===== src/rtl/irq_dispatch_arbiter.sv =====
// Interrupt dispatcher: picks the highest-priority eligible requester (round-robin on ties),
// presents it to the CPU, and tracks it through acknowledge and end-of-interrupt.
module irq_dispatch_arbiter #(
   parameter int NUM_SRC = 8,
   parameter int PRIO_W  = 3,
   parameter int TIMEOUT = 16
) (
   input  logic                       pclk,
   input  logic                       rst,
   input  logic [NUM_SRC-1:0]         src_req,
   input  logic [NUM_SRC*PRIO_W-1:0]  src_prio,
   input  logic [NUM_SRC-1:0]         src_mask,
   input  logic                       cpu_ack,
   input  logic                       cpu_eoi,
   input  logic [$clog2(NUM_SRC)-1:0] eoi_id,
   output logic                       cpu_irq,
   output logic [$clog2(NUM_SRC)-1:0] cpu_vec,
   output logic [NUM_SRC-1:0]         src_grant,
   output logic                       busy,
   output logic                       timeout_err,
   output logic                       eoi_err
);

   // state   | meaning
   // IDLE    | arbitrating every cycle among eligible requesters
   // PRESENT | cpu_irq asserted, waiting for cpu_ack, withdrawal or timeout
   // SERVICE | interrupt accepted, waiting for matching cpu_eoi
   localparam int ID_W  = $clog2(NUM_SRC);
   localparam int CNT_W = (TIMEOUT > 0) ? $clog2(TIMEOUT + 1) : 1;

   typedef enum logic [1:0] {IDLE, PRESENT, SERVICE} state_t;

   state_t             state, state_nxt;
   logic [ID_W-1:0]    rr_ptr, rr_ptr_nxt;
   logic [CNT_W-1:0]   cnt, cnt_nxt;
   logic [ID_W-1:0]    vec_nxt, winner, idx;
   logic [ID_W:0]      sum;
   logic               win_valid, tmo_hit, withdrawn;
   logic [PRIO_W-1:0]  best;
   logic [PRIO_W-1:0]  prio [NUM_SRC];
   logic [NUM_SRC-1:0] eligible, grant_nxt;
   logic               irq_nxt, busy_nxt, tmo_nxt, eoi_err_nxt;

   always_comb begin
      for (int i = 0; i < NUM_SRC; i++) begin
         prio[i] = src_prio[i*PRIO_W +: PRIO_W];
      end
   end

   // Scanning in round-robin order with a strict compare keeps the first tied source found.
   always_comb begin
      eligible  = src_req & ~src_mask;
      win_valid = 1'b0;
      winner    = '0;
      best      = '1;
      sum       = '0;
      idx       = '0;
      for (int k = 1; k <= NUM_SRC; k++) begin
         sum = {1'b0, rr_ptr} + (ID_W+1)'(k);
         if (sum >= (ID_W+1)'(NUM_SRC)) begin
            sum = sum - (ID_W+1)'(NUM_SRC);
         end
         idx = sum[ID_W-1:0];
         if (eligible[idx] && (!win_valid || prio[idx] < best)) begin
            win_valid = 1'b1;
            winner    = idx;
            best      = prio[idx];
         end
      end
   end

   always_comb begin
      tmo_hit   = (TIMEOUT != 0) && (cnt == CNT_W'(TIMEOUT - 1));
      withdrawn = !src_req[cpu_vec];
   end

   always_ff @(posedge pclk or posedge rst) begin
      if (rst) begin
         state       <= IDLE;
         rr_ptr      <= ID_W'(NUM_SRC - 1);
         cnt         <= '0;
         cpu_irq     <= 1'b0;
         cpu_vec     <= '0;
         src_grant   <= '0;
         busy        <= 1'b0;
         timeout_err <= 1'b0;
         eoi_err     <= 1'b0;
      end else begin
         state       <= state_nxt;
         rr_ptr      <= rr_ptr_nxt;
         cnt         <= cnt_nxt;
         cpu_irq     <= irq_nxt;
         cpu_vec     <= vec_nxt;
         src_grant   <= grant_nxt;
         busy        <= busy_nxt;
         timeout_err <= tmo_nxt;
         eoi_err     <= eoi_err_nxt;
      end
   end

   always_comb begin
      state_nxt = state;
      case (state)
         IDLE: begin
            if (win_valid) state_nxt = PRESENT;
         end
         PRESENT: begin
            if (cpu_ack)        state_nxt = SERVICE;
            else if (withdrawn) state_nxt = IDLE;
            else if (tmo_hit)   state_nxt = IDLE;
         end
         SERVICE: begin
            if (cpu_eoi && eoi_id == cpu_vec) state_nxt = IDLE;
         end
         default: state_nxt = IDLE;
      endcase
   end

   always_comb begin
      irq_nxt     = (state_nxt == PRESENT);
      busy_nxt    = (state_nxt != IDLE);
      vec_nxt     = cpu_vec;
      grant_nxt   = '0;
      tmo_nxt     = 1'b0;
      rr_ptr_nxt  = rr_ptr;
      cnt_nxt     = cnt;
      eoi_err_nxt = cpu_eoi && !(state == SERVICE && eoi_id == cpu_vec);
      case (state)
         IDLE: begin
            cnt_nxt = '0;
            if (win_valid) vec_nxt = winner;
         end
         PRESENT: begin
            if (cpu_ack) begin
               grant_nxt[cpu_vec] = 1'b1;
               rr_ptr_nxt         = cpu_vec;
            end else if (!withdrawn) begin
               if (tmo_hit) begin
                  tmo_nxt    = 1'b1;
                  rr_ptr_nxt = cpu_vec;
               end else begin
                  cnt_nxt = cnt + CNT_W'(1);
               end
            end
         end
         default: ;
      endcase
   end

endmodule


===== config.mk =====
export PLATFORM = asap7
export DESIGN_NAME = irq_dispatch_arbiter
export DESIGN_NICKNAME = d
export VERILOG_FILES = /design/src/rtl/irq_dispatch_arbiter.sv
export SDC_FILE = /design/constraint.sdc
export NUM_CORES = 1
export LEC_CHECK = 0
export ABC_CLOCK_PERIOD_IN_PS = 1430
export BUFFER_PORTS_ARGS = -buffer_cell BUFx2_ASAP7_75t_R
export CAP_MARGIN = 10
export CORE_MARGIN = 1.2
export CORE_UTILIZATION = 50
export CORNER = TC
export CTS_CLUSTER_SIZE = 20
export DETAILED_ROUTE_END_ITERATION = 8
export PLACE_DENSITY = 0.82
export SLEW_MARGIN = 20
export SYNTH_ARGS = -nofsm -noshare
export SYNTH_HDL_FRONTEND = slang
export SYNTH_SLANG_ARGS = --single-unit

===== constraint.sdc =====
# times in ps, capacitances in fF
create_clock -name pclk -period 1430 [get_ports pclk]
set_clock_uncertainty 5 [all_clocks]
set_input_delay 214.5 -clock pclk [delete_from_list [all_inputs] [get_ports pclk]]
set_output_delay 214.5 -clock pclk [all_outputs]
set_load 2 [all_outputs]

### Word level (Yosys, flattened, before mapping)

Cells that the tools add are included.

* multiplexer cells: 94
* equality and inequality tests: 8
* bitwise gates (word level): 10
* shifts and indexed selects: 0
* reduce and logical (&&, ||, !) cells: 34
* magnitude comparators: 33
* multipliers: 0
* add/subtract/negate cells: 17
* divide/modulo/power cells: 0

Operator list (number)
* 3-bit two-way mux: 42
* 3-bit binary-select mux with 3-bit select: 8
* 4-bit greater-or-equal comparator (second input constant): 16
* 3-bit by 4-bit < comparator with 1-bit output (second input constant): 9
* 3-bit NOT with 4-bit output: 8
* 1-bit binary-select mux with 3-bit select: 9
* 3-bit by 1-bit subtractor with 3-bit output (second input constant): 8
* 1-bit two-way mux: 22
* 3-bit < comparator: 7
* 3-bit by 3-bit adder with 4-bit output (second input constant): 4
* 8-bit two-way mux: 2
* 5-bit two-way mux: 3
* 1-bit logical AND: 11
* 2-bit two-way mux: 5
* 5-bit case mux with 2 select lines: 1
* 3-bit by 2-bit adder with 4-bit output (second input constant): 2
* 8-bit AND: 1
* 1-bit logical NOT: 8
* 8-bit NOT: 1
* 2-bit nonzero test: 4
* 1-bit logical OR: 7
* 2-bit inequality test (second input constant): 3
* 2-bit case mux with 3 select lines: 1
* 5-bit by 1-bit adder with 5-bit output (second input constant): 1
* 12 further kinds: 13

* latch bits: 0
* output and inout bits: 15
* memory bits (read-only): 0
* bits in registers: 25
* memories kept: 0
* input port bits: 47
* logic and storage cells: 205
* memory bits (writable): 0

### Depth between registers and ports, before layout

Gate-level depths: netlist (run 1).

* word-level depth: 39
* depth in mapped cells: 28
* mapped depth without buffers: 23

### Least setup slack after synthesis (run 1)

No wires, ideal clock.

* path type: input to register
* start: input port src_prio[10]
* end: register cpu_vec[1]
* setup slack: 390.1 ps
* arrival time: 1015.1 ps
* cell stages on the path: 24
* path buffers: 1
* path through: NAND2x1 > OA211x2 > OR3x1 > OA211x2 > AO221x2 > NAND3x1 > AND5x2 > AO211x2 > AND4x1 > OA31x2 > OA31x2 > NOR3x1 > AO21x1 > BUFx3 > AO211x2 > OA211x2 > OAI21x1 > AO211x2 > OA222x2 > NOR3x2 > INVx1 > AOI221x1 > NAND2x1 > OA211x2

* longest elaborated chain between the ends: 33
* elaborated cells on any way between the ends: 73

Ends and longest elaborated chain
* from (decl): RTL line 11 `input logic [NUM_SRC*PRIO_W-1:0] src_prio,`
* 3-bit binary-select mux with 3-bit select: RTL line 67 `best = prio[idx];`
* 3-bit two-way mux (not written as such) (2 in series): RTL line 67
* 3-bit two-way mux: RTL line 64 `if (eligible[idx] && (!win_valid || prio[idx] < best)) begin`
* 3-bit < comparator: RTL line 64
* 1-bit logical OR: RTL line 64
* 1-bit logical AND: RTL line 64
* 3-bit two-way mux / 1-bit two-way mux (equally long branches): RTL line 64
* 3-bit < comparator / 1-bit logical NOT (equally long branches): RTL line 64
* [16 not listed]
* 1-bit logical OR: RTL line 64
* 1-bit logical AND: RTL line 64
* 3-bit two-way mux / 1-bit two-way mux (equally long branches): RTL line 64
* 3-bit < comparator / 1-bit logical NOT (equally long branches): RTL line 64
* 1-bit logical OR: RTL line 64
* 1-bit logical AND: RTL line 64
* 1-bit two-way mux: RTL line 64
* 2-bit AND reduction (no line)
* to (signal assigned): RTL line 93 `cpu_vec <= vec_nxt;`
* to (decl): RTL line 17 `output logic [$clog2(NUM_SRC)-1:0] cpu_vec,`

Several ways; a longest one is shown, not always the timed one. The select of a mux whose other input is x is not followed.
A chain may end at the register's enable or synchronous reset.

### Final worst setup path (run 1)

* start: register rr_ptr[1]
* end: register cpu_vec[1]

* longest elaborated chain between the ends: 37
* elaborated cells on any way between the ends: 132

Ends and longest elaborated chain
* from (decl): RTL line 34 `logic [ID_W-1:0] rr_ptr, rr_ptr_nxt;`
* from (signal assigned): RTL line 80 `rr_ptr <= ID_W'(NUM_SRC - 1);`
* from (signal assigned): RTL line 90 `rr_ptr <= rr_ptr_nxt;`
* 3-bit by 1-bit adder with 4-bit output: RTL line 59 `sum = {1'b0, rr_ptr} + (ID_W+1)'(k);`
* 4-bit greater-or-equal comparator / 3-bit by 1-bit subtractor with 3-bit output (equally long branches): RTL line 60, 61
* 3-bit two-way mux: RTL line 60 `if (sum >= (ID_W+1)'(NUM_SRC)) begin`
* 3-bit NOT with 4-bit output (not written as such): RTL line 67
* 3-bit binary-select mux with 3-bit select: RTL line 67
* 3-bit two-way mux (not written as such) (2 in series): RTL line 67
* 3-bit two-way mux: RTL line 64
* 3-bit < comparator: RTL line 64
* [20 not listed]
* 1-bit logical OR: RTL line 64
* 1-bit logical AND: RTL line 64
* 3-bit two-way mux / 1-bit two-way mux (equally long branches): RTL line 64
* 3-bit < comparator / 1-bit logical NOT (equally long branches): RTL line 64
* 1-bit logical OR: RTL line 64
* 1-bit logical AND: RTL line 64
* 1-bit two-way mux: RTL line 64
* 2-bit AND reduction (no line)

Several ways; a longest one is shown, not always the timed one. The select of a mux whose other input is x is not followed.

==> results of run 1 <==
-- worst reg2reg max path, stage by stage (launching register included) --
cell,delay [ps]
DFFASRHQNx1,57
BUFx3,84
INVx1,139
AND4x1,52
OR5x1,54
NAND2x1,21
AO221x2,46
AO211x2,39
AND5x2,43
AO211x2,37
AND4x1,44
OA31x2,42
OA31x2,36
NOR3x1,22
AO21x1,49
AO211x2,32
OA211x2,41
OAI21x1,42
AO211x2,47
AO32x1,49
NOR3x2,41
INVx1,28
AOI221x1,50
NAND2x1,32
OA211x2,32
-- cell usage after synthesis, types with 7 or more instances --
library cell / n
DFFASRHQNx1: 24
AND4x1: 18
AO21x1: 60
AO211x2: 8
AND2x2: 44
OR2x2: 28
INVx1: 72
NAND2x1: 52
AND3x1: 42
OA21x2: 44
OR3x1: 20
NOR2x1: 31
OA31x2: 8
OAI21x1: 18
BUFx2: 26
AOI21x1: 23
AOI211x1: 7
OA211x2: 35
-- flip-flops by register name (all words and copies together) (netlist names) --
register	flops
state	1
busy	1
rr_ptr	3
cpu_irq	1
cpu_vec	3
timeout_err	1
eoi_err	1
src_grant	8
cnt	5
-- through the flow --
stage | utilization [%] | worst slack, ps | std cells | area [sq um]
after global placement | 56.2 | 285 | 768 | 74.3
after detailed placement | 56.2 | 263 | 768 | 74.3
after global routing | 56.6 | 214 | 772 | 74.8
after floorplan | - | 390 | 652 | 69.7
after CTS | 56.6 | 259 | 772 | 74.8
final | 56.6 | 251 | 772 | 74.8
-- kinds of logic after synthesis --
group	synth area share [%]
buffers and inverters	8.07
xor gates and xnor gates	2.10
and+or+nand+nor	35.0
AOI/OAI and AO/OA	41.3
other	0.0637
adders and majority gates	0.191
DFF	13.3
-- placed cells by master (no fill, tap or decap), drive strengths merged, types with 21 or more instances in the layout --
cell and n:
OR3 21, NAND2 52, TIEHI 24, AO21 60
INV 72, OA211 35, NOR2 32, OA21 44
DFFASRHQN 24, OR2 28, AOI21 23, AND2 44
BUF 67, AND3 42
-- metal layers --
layer / wire length, um / global-route usage [%] / share of wire (%)
M2: 555 / 21.7 / 35
M3: 836 / 21.2 / 52
M4: 177 / 1.53 / 11
M5: 32 / 1.26 / 2.0
M6: 0 / 0 / 0
M7: 0 / 0 / 0
-- worst max path at each step --
stage,end,cells after the start
2_1_floorplan,cpu_vec[1],24
6_report,cpu_vec[1],24
4_1_cts,cpu_vec[1],24
5_1_grt,cpu_vec[2],24
3_3_place_gp,cpu_vec[1],24
3_5_place_dp,cpu_vec[1],24
-- final cells by class --
class / count / area [sq um] / share of cell area [%]
Inverter: 72 / 3.15 / 4.21
Sequential cell: 24 / 9.10 / 12.2
Tap cell: 84 / 2.45 / 3.27
Multi-Input combinational cell: 501 / 54.0 / 72.1
Clock buffer: 4 / 0.481 / 0.643
Timing Repair Buffer: 63 / 4.62 / 6.18
Tie cell: 24 / 1.05 / 1.40
==> results.json, run 1 <==
{
  "status": "finished clean",
  "critPathMaxFanout": 74,
  "synthesis.area_sq_um": 68.7,
  "overflow": 0,
  "fmax_ghz": 0.848,
  "ctsResizeCount": 0,
  "hold_path.class": "reg -> reg",
  "cts_tree": "built",
  "setup_tns_ps": 0,
  "grt_max_degree": 75,
  "portBuffers": 61,
  "cp.required_ps": 1462,
  "holdPathStages": 1,
  "holdPathEnd": "cnt[3]",
  "hold_violations": 0,
  "startpoint": "rr_ptr[1]",
  "period_share_pct": 82.4,
  "start_util_pct": 51.9,
  "maxCapViolCount": 0,
  "drtIter0Drc": 162,
  "fillers": 710,
  "cts-htree-levels": 1,
  "cts_buffer_depth": 2,
  "num_antenna_cells": 0,
  "ys.warnings.count": 1,
  "cp_num_buf_inv": 3,
  "cts_setup_buffers": 0,
  "hold_slack_ps": 53.9,
  "r2r_start": "rr_ptr[1]",
  "start_kind": "flip-flop",
  "rrSetupSlack_ps": 251,
  "num_vias": 6009,
  "die_y_um": 14.1,
  "routed_wl_um": 1600,
  "wl_per_cell_um": 2.08,
  "r2r_end": "cpu_vec[1]",
  "cp_top_family": "compound AO/OA/AOI/OAI gates",
  "ys_top_cells_by_area": "DFFASRHQNx1 (13%), AO21x1 (7.6%), NAND2x1 (6.6%)",
  "cp.arrival_ps": 1211,
  "cts_root_buffer": "BUFx4",
  "final_antenna_net_count": 0,
  "num_rows": 42,
  "synth-seq-cells": 24,
  "dp_hpwl_um": 1330,
  "async_flop_share_pct": 100,
  "track_usage_pct": 9.55,
  "place.gp.congestion": 0.626,
  "area_delta_synth_final_pct": 8.98,
  "crit_path_max_incr_delay_ps": 133,
  "end_kind": "flip-flop",
  "crit_path_top_delay_cell": "INVx1",
  "hold_buffers": 0,
  "slew-limit-headroom_pct": 31.9,
  "synth_top_area_cell": "DFFASRHQNx1",
  "drc": 0,
  "synth_ff_type": "DFFASRHQNx1",
  "grt_pass1_vias": 5494,
  "ios": 62,
  "clk_pin_slew_worst_paths_ps": 25,
  "netlist-cell-type-count": 44,
  "rsz0062_at_grt": "false",
  "worstRegToRegCells": 24,
  "ys_seq_area_share_pct": 13.3,
  "final_nets": 736,
  "syn-instance-count": 629,
  "syn_avg_cell_area_sq_um": 0.109,
  "finalMaxSlewViolations": 0,
  "grt_first_pass_wirelength_um": 2540,
  "setup_viol": 0,
  "viasPerCell": 7.78,
  "synth_top_area_share_pct": 13.3,
  "cts_made_buffers": 3,
  "firstDrtPassIters": 4,
  "worst_pin_slew_ps": 218,
  "criticalPathCategory": "reg -> reg",
  "worstHoldStart": "cnt[3]",
  "die_w_um": 14.1,
  "cpMostUsedCell": "AO211x2",
  "clk_latency_ps": 54,
  "cts.sinks": 24,
  "layout_min_cycle_time_ps": 1179,
  "drive_above_1_share_pct": 37.4,
  "die_area_sq_um": 199,
  "path_cells": "BUFx3, INVx1, AND4x1, OR5x1, NAND2x1, AO221x2, AO211x2, AND5x2, AO211x2, AND4x1, OA31x2, OA31x2, NOR3x1, AO21x1, AO211x2, OA211x2, OAI21x1, AO211x2, AO32x1, NOR3x2, INVx1, AOI221x1, NAND2x1, OA211x2",
  "core_region_area_sq_um": 132
}
Power of run 1 is not shown: default switching activity piles up to over one toggle a cycle in this logic, so the estimate is an artifact.
==> inputs of run 2 (changes only) <==
--- a/config.mk
+++ b/config.mk
@@ -5,7 +5,7 @@
 export SDC_FILE = /design/constraint.sdc
 export NUM_CORES = 1
 export LEC_CHECK = 0
-export ABC_CLOCK_PERIOD_IN_PS = 1430
+export ABC_CLOCK_PERIOD_IN_PS = 970
 export BUFFER_PORTS_ARGS = -buffer_cell BUFx2_ASAP7_75t_R
 export CAP_MARGIN = 10
 export CORE_MARGIN = 1.2
@@ -13,7 +13,7 @@
 export CORNER = TC
 export CTS_CLUSTER_SIZE = 20
 export DETAILED_ROUTE_END_ITERATION = 8
-export PLACE_DENSITY = 0.82
+export PLACE_DENSITY = 0.84
 export SLEW_MARGIN = 20
 export SYNTH_ARGS = -nofsm -noshare
 export SYNTH_HDL_FRONTEND = slang
==> constraint.sdc (replaced) <==
# times in ps, capacitances in fF
create_clock -name pclk -period 970 [get_ports pclk]
set_clock_uncertainty 5 [all_clocks]
set_input_delay 145.5 -clock pclk [delete_from_list [all_inputs] [get_ports pclk]]
set_output_delay 145.5 -clock pclk [all_outputs]
set_load 2 [all_outputs]
==> run 2 against run 1 <==
Against the previous run:
- setup slack worse by 230 ps
- sequential cell count stayed put
- critical path depth is 3 higher
- fmax is 24% higher
- hold slack worse by 0.52 ps
- clock-buffer cell count stayed put
- non-clock buffer count is 43 higher
- final cell count is 5.6% higher
- register-to-register slack worse by 230 ps
- first-iteration DRC count is 6.2% higher
- critical path type unchanged
==> results.json, run 2 (same netlist as run 1, synthesis figures left out) <==
{
  "status": "finished clean",
  "worstSetupEndpoint": "cpu_vec[1]",
  "r2r_start": "rr_ptr[1]",
  "route.m3.wl_um": 883,
  "hold_violations": 0,
  "final_antenna_net_count": 0,
  "startpoint": "rr_ptr[1]",
  "cts_root_buffer": "BUFx4",
  "hold_path.class": "reg -> reg",
  "grt_pass1_vias": 5665,
  "firstDrtPassIters": 4,
  "setup_viol": 0,
  "critPathMaxFanout": 36,
  "period_share_pct": 98.2,
  "area_delta_synth_final_pct": 15.3,
  "r2r_end": "cpu_vec[1]",
  "drive_above_1_share_pct": 41.6,
  "rrSetupSlack_ps": 18,
  "num_antenna_cells": 0,
  "start_util_pct": 51.9,
  "clk_latency_ps": 54,
  "worstRegToRegCells": 27,
  "finalMaxSlewViolations": 0,
  "cts_buffer_depth": 2,
  "core_region_area_sq_um": 132,
  "cts_made_buffers": 3,
  "grt_first_pass_wirelength_um": 2620,
  "hold_buffers": 0,
  "routed_wl_um": 1670,
  "top_register": "src_grant",
  "crit_path_top_delay_cell": "DFFASRHQNx1",
  "num_rows": 42,
  "final_nets": 779,
  "overflow": 0,
  "layout_min_cycle_time_ps": 952,
  "slew-limit-headroom_pct": 34.3,
  "final_cell_mix": "INVx1 (70), BUFx2 (61), AO21x1 (60)",
  "wl_per_cell_um": 2.04,
  "start_kind": "flip-flop",
  "die_y_um": 14.1,
  "top_regs": "src_grant x8, cnt x5",
  "m2Wirelength_um": 554,
  "track_usage_pct": 9.91,
  "cp.arrival_ps": 997,
  "end_kind": "flip-flop",
  "dp_hpwl_um": 1390,
  "cts.sinks": 24,
  "num_vias": 6295,
  "drtIter0Drc": 172,
  "criticalPathCategory": "reg -> reg",
  "maxCapViolCount": 0,
  "place.gp.congestion": 0.659,
  "die_area_sq_um": 199,
  "cts-htree-levels": 1,
  "fmax_ghz": 1.05,
  "cp.required_ps": 1015,
  "hold_slack_ps": 53.4,
  "ios": 62,
  "drc": 0,
  "cts_tree": "built",
  "clk_pin_slew_worst_paths_ps": 26,
  "viasPerCell": 7.72,
  "cpMostUsedCell": "AO211x2",
  "grt_max_degree": 37,
  "die_w_um": 14.1,
  "crit_path_max_incr_delay_ps": 70,
  "wl_m4_um": 178,
  "worst_pin_slew_ps": 210,
  "final_common_cell": "INVx1",
  "portBuffers": 61,
  "final_util_pct": 59.9,
  "largest_register_ffs": 8
}
## run 2: cell count changes in the layout (fill, tap and decap cells not counted)
cell,previous run,this run
INVx2,0,2
BUFx3,2,37
AO32x1,5,4
AND4x1,18,17
INVx1,72,70
BUFx6f,0,7
AND4x2,0,1
AO32x2,0,1
BUFx10,0,1
## run 2: worst min path at each step
stage               slack, ps    from  endpoint  depth (start not counted)
global route               56  cnt[3]    cnt[3]                          1
detailed placement         54  cnt[3]    cnt[3]                          1
global placement           53  cnt[3]    cnt[3]                          1
finish                     53  cnt[3]    cnt[3]                          1
CTS                        53  cnt[3]    cnt[3]                          1
floorplan                  51  cnt[3]    cnt[3]                          1
## run 2: final cells by class
class | count | area (sq um)
fill | 709 | 53.1
tap | 84 | 2.45
multi-input combinational | 501 | 54.0
sequential | 24 | 9.10
tie | 24 | 1.05
timing repair buffer | 106 | 8.91
inverter | 72 | 3.18
clock buffer | 4 | 0.481
## run 2: layer usage
metal	global-route usage, %	vias up	part of all wire, %
M1	-	2439	-
M2	21.7	3355	33
M3	22.2	449	53
M4	1.69	52	11
M5	1.90	0	3.1
M6	0	0	0
M7	0	-	0
## run 2: through the flow
step	TNS (ps)	worst slack, ps	cell area (sq um)	cells
2_1_floorplan	0	0.591	69.7	652
6_report	0	17.8	79.2	815
4_1_cts	0	0.378	77.9	803
5_1_grt	-1.15	-1.02	79.2	815
3_3_place_gp	0	2.54	77.3	798
3_5_place_dp	-58.1	-22.3	77.3	798
## run 2: what timing repair did
item                       in CTS  in global routing
pin swaps                       1                  6
setup buffers                   1                 12
resized for setup               1                  6
setup endpoints to repair       3                  3
## run 2: worst max-delay path, delay by kind of cell, from the launching register on
family          cells  cell delay, ps
simple gates        6             177
buf+inv             4             114
compound gates     16             517
flops               1              70
xor+xnor            1              51
Power of run 2 is left out for the same reason.
==> inputs of run 3 (changes only) <==
--- a/config.mk
+++ b/config.mk
@@ -5,6 +5,7 @@
 export SDC_FILE = /design/constraint.sdc
 export NUM_CORES = 1
 export LEC_CHECK = 0
+export ABC_AREA = 1
 export ABC_CLOCK_PERIOD_IN_PS = 970
 export BUFFER_PORTS_ARGS = -buffer_cell BUFx2_ASAP7_75t_R
 export CAP_MARGIN = 10
==> run 3 against run 2 <==
Against the previous run:
- die area increased by 13%
- final cell count increased by 32%
- register-to-register slack got worse by 16 ps
- sequential share of layout area decreased by 2.6 points
- critical path depth increased by 17
- sequential cell count unchanged
- critical path type unchanged
==> results.json, run 3 <==
{
  "status": "finished clean",
  "rrSetupSlack_ps": 2,
  "cp.arrival_ps": 1001,
  "criticalPathCategory": "reg -> reg",
  "final_cell_mix": "BUFx3 (165), INVx1 (95), NOR2x1 (90)",
  "dr.max_layer_used": "M5",
  "die_y_um": 15.0,
  "hold_path.class": "reg -> reg",
  "largest_register_ffs": 8,
  "hold_violations": 0,
  "ys_top_cells_by_area": "AOI21x1 (13%), OAI21x1 (12%), DFFASRHQNx1 (11%)",
  "routed_wl_um": 1840,
  "fmax_ghz": 1.03,
  "num_rows": 46,
  "syn_avg_cell_area_sq_um": 0.106,
  "final_common_cell": "BUFx3",
  "dpl_worst_slack_ps": -49.9,
  "setup_viol": 0,
  "firstDrtPassIters": 4,
  "async_flop_share_pct": 100,
  "synth_top_area_cell": "AOI21x1",
  "grt_first_pass_wirelength_um": 2960,
  "cts_tree": "built",
  "overflow": 0,
  "cts-htree-levels": 1,
  "area_delta_synth_final_pct": 29.1,
  "synth_ff_type": "DFFASRHQNx1",
  "place.gp.congestion": 0.605,
  "maxCapViolCount": 0,
  "grt_max_degree": 34,
  "end_kind": "flip-flop",
  "die_area_sq_um": 225,
  "synthesis.area_sq_um": 79.4,
  "top_regs": "src_grant x8, cnt x5",
  "route.m3.wl_um": 1030,
  "ys_seq_area_share_pct": 11.5,
  "cts.sinks": 24,
  "r2r_end": "cpu_vec[2]",
  "grt_pass1_vias": 6726,
  "critPathMaxFanout": 7,
  "drc": 0,
  "period_share_pct": 99.8,
  "fin_cells": 1075,
  "start_util_pct": 51.0,
  "slew-limit-headroom_pct": 35.1,
  "synth-seq-cells": 24,
  "ios": 62,
  "setup_ws_ps": 2.31,
  "num_vias": 7178,
  "core_region_area_sq_um": 156,
  "netlist-cell-type-count": 39,
  "ys.warnings.count": 1,
  "die_w_um": 15.0,
  "setup_tns_ps": 0,
  "worst_pin_slew_ps": 208,
  "crit_path_max_incr_delay_ps": 81,
  "wl_m4_um": 161,
  "worstRegToRegCells": 44,
  "finalMaxSlewViolations": 0,
  "rsz0062_at_grt": "true",
  "synth_commonest_cells": "INVx1 (103), NOR2x1 (90), AOI21x1 (88)",
  "final_nets": 1031,
  "r2r_start": "rr_ptr[1]",
  "wl_per_cell_um": 1.71,
  "hold_buffers": 0,
  "holdPathStages": 1,
  "crit_path_top_delay_cell": "DFFASRHQNx1",
  "cts_buffer_depth": 2,
  "holdPathEnd": "cnt[2]",
  "syn-instance-count": 746,
  "cts_made_buffers": 3,
  "synth_top_area_share_pct": 12.9,
  "viasPerCell": 6.68,
  "cp.required_ps": 1004,
  "synth.most_common_cell": "INVx1",
  "portBuffers": 61,
  "track_usage_pct": 9.53,
  "worstHoldStart": "cnt[2]",
  "drive_above_1_share_pct": 35.5,
  "cts_root_buffer": "BUFx4",
  "drtIter0Drc": 139,
  "layout_min_cycle_time_ps": 968,
  "m2Wirelength_um": 603,
  "clk_latency_ps": 53,
  "start_kind": "flip-flop",
  "placed_cells": 1049,
  "top_register": "src_grant",
  "num_antenna_cells": 0,
  "clk_pin_slew_worst_paths_ps": 24,
  "dp_hpwl_um": 1560,
  "final_antenna_net_count": 0
}
==> run 3: cell count changes after synthesis, moves of 28 or more <==
cell	previous run	this run
OAI21x1	18	85
AOI21x1	23	88
NAND3x1	4	32
INVx1	72	103
OA211x2	35	1
NOR2x1	31	90
==> run 3: how the worst max path moves through the flow <==
stage / startpoint / end / slack, ps / cells past startpoint
5_1_grt: rr_ptr[1] / cpu_vec[2] / -31 / 44
4_1_cts: rr_ptr[0] / cpu_vec[2] / 0.2 / 44
3_5_place_dp: src_mask[4] / cpu_vec[2] / -50 / 41
2_1_floorplan: src_mask[4] / cpu_vec[0] / -39 / 35
3_3_place_gp: src_mask[4] / cpu_vec[2] / -30 / 43
6_report: rr_ptr[1] / cpu_vec[2] / 2 / 44
==> run 3: cell families (layout without fill, tap and decap cells) <==
| family | count (synthesis) | after routing | share of synthesized area (%) |
|---|---|---|---|
| other | 1 | 24 | 0.0551 |
| AND/OR/NAND/NOR | 309 | 309 | 39.7 |
| flip-flops | 24 | 24 | 11.5 |
| XOR/XNOR | 8 | 8 | 1.63 |
| buffers and inverters | 145 | 359 | 11.0 |
| AO/OA/AOI/OAI | 259 | 259 | 36.1 |
==> run 3: timing repair <==
item                                    in CTS  in global routing
resized for setup                            1                  5
endpoints found under the setup margin       3                  4
setup buffers                                6                 16
pin swaps                                    7                 14
==> run 3: final cells by class <==
type / instances / area (sq um)
Sequential cell: 24 / 9.10
Fill cell: 706 / 53.1
Clock buffer: 4 / 0.481
Inverter: 109 / 5.22
Timing Repair Buffer: 246 / 21.9
Tap cell: 92 / 2.68
Multi-Input combinational cell: 576 / 62.1
Tie cell: 24 / 1.05
==> run 3: routing by layer <==
layer | global-route usage [%] | up-vias
M1 | - | 2927
M6 | 0 | 0
M2 | 20.3 | 3825
M7 | 0 | -
M3 | 22.4 | 379
M4 | 1.16 | 47
M5 | 1.45 | 0
==> run 3: stage by stage <==
| step | cell area [sq um] | utilization [%] | hold slack [ps] |
|---|---|---|---|
| 3_5_place_dp | 99.2 | 63.8 | 52.2 |
| 5_1_grt | 102 | 65.9 | 51.8 |
| 4_1_cts | 100 | 64.5 | 51.2 |
| 2_1_floorplan | 80.7 | - | 49.8 |
| 3_3_place_gp | 99.2 | 63.8 | 51.1 |
| 6_report | 102 | 65.9 | 51.6 |
==> run 3: worst max-delay path, delay by kind of cell, from the launching register on <==
family          cells  cell delay [ps]
xor+xnor            1               23
simple gates       12              228
flops               1               81
buf+inv            10              239
compound gates     21              367
Power of run 3 is left out for the same reason.
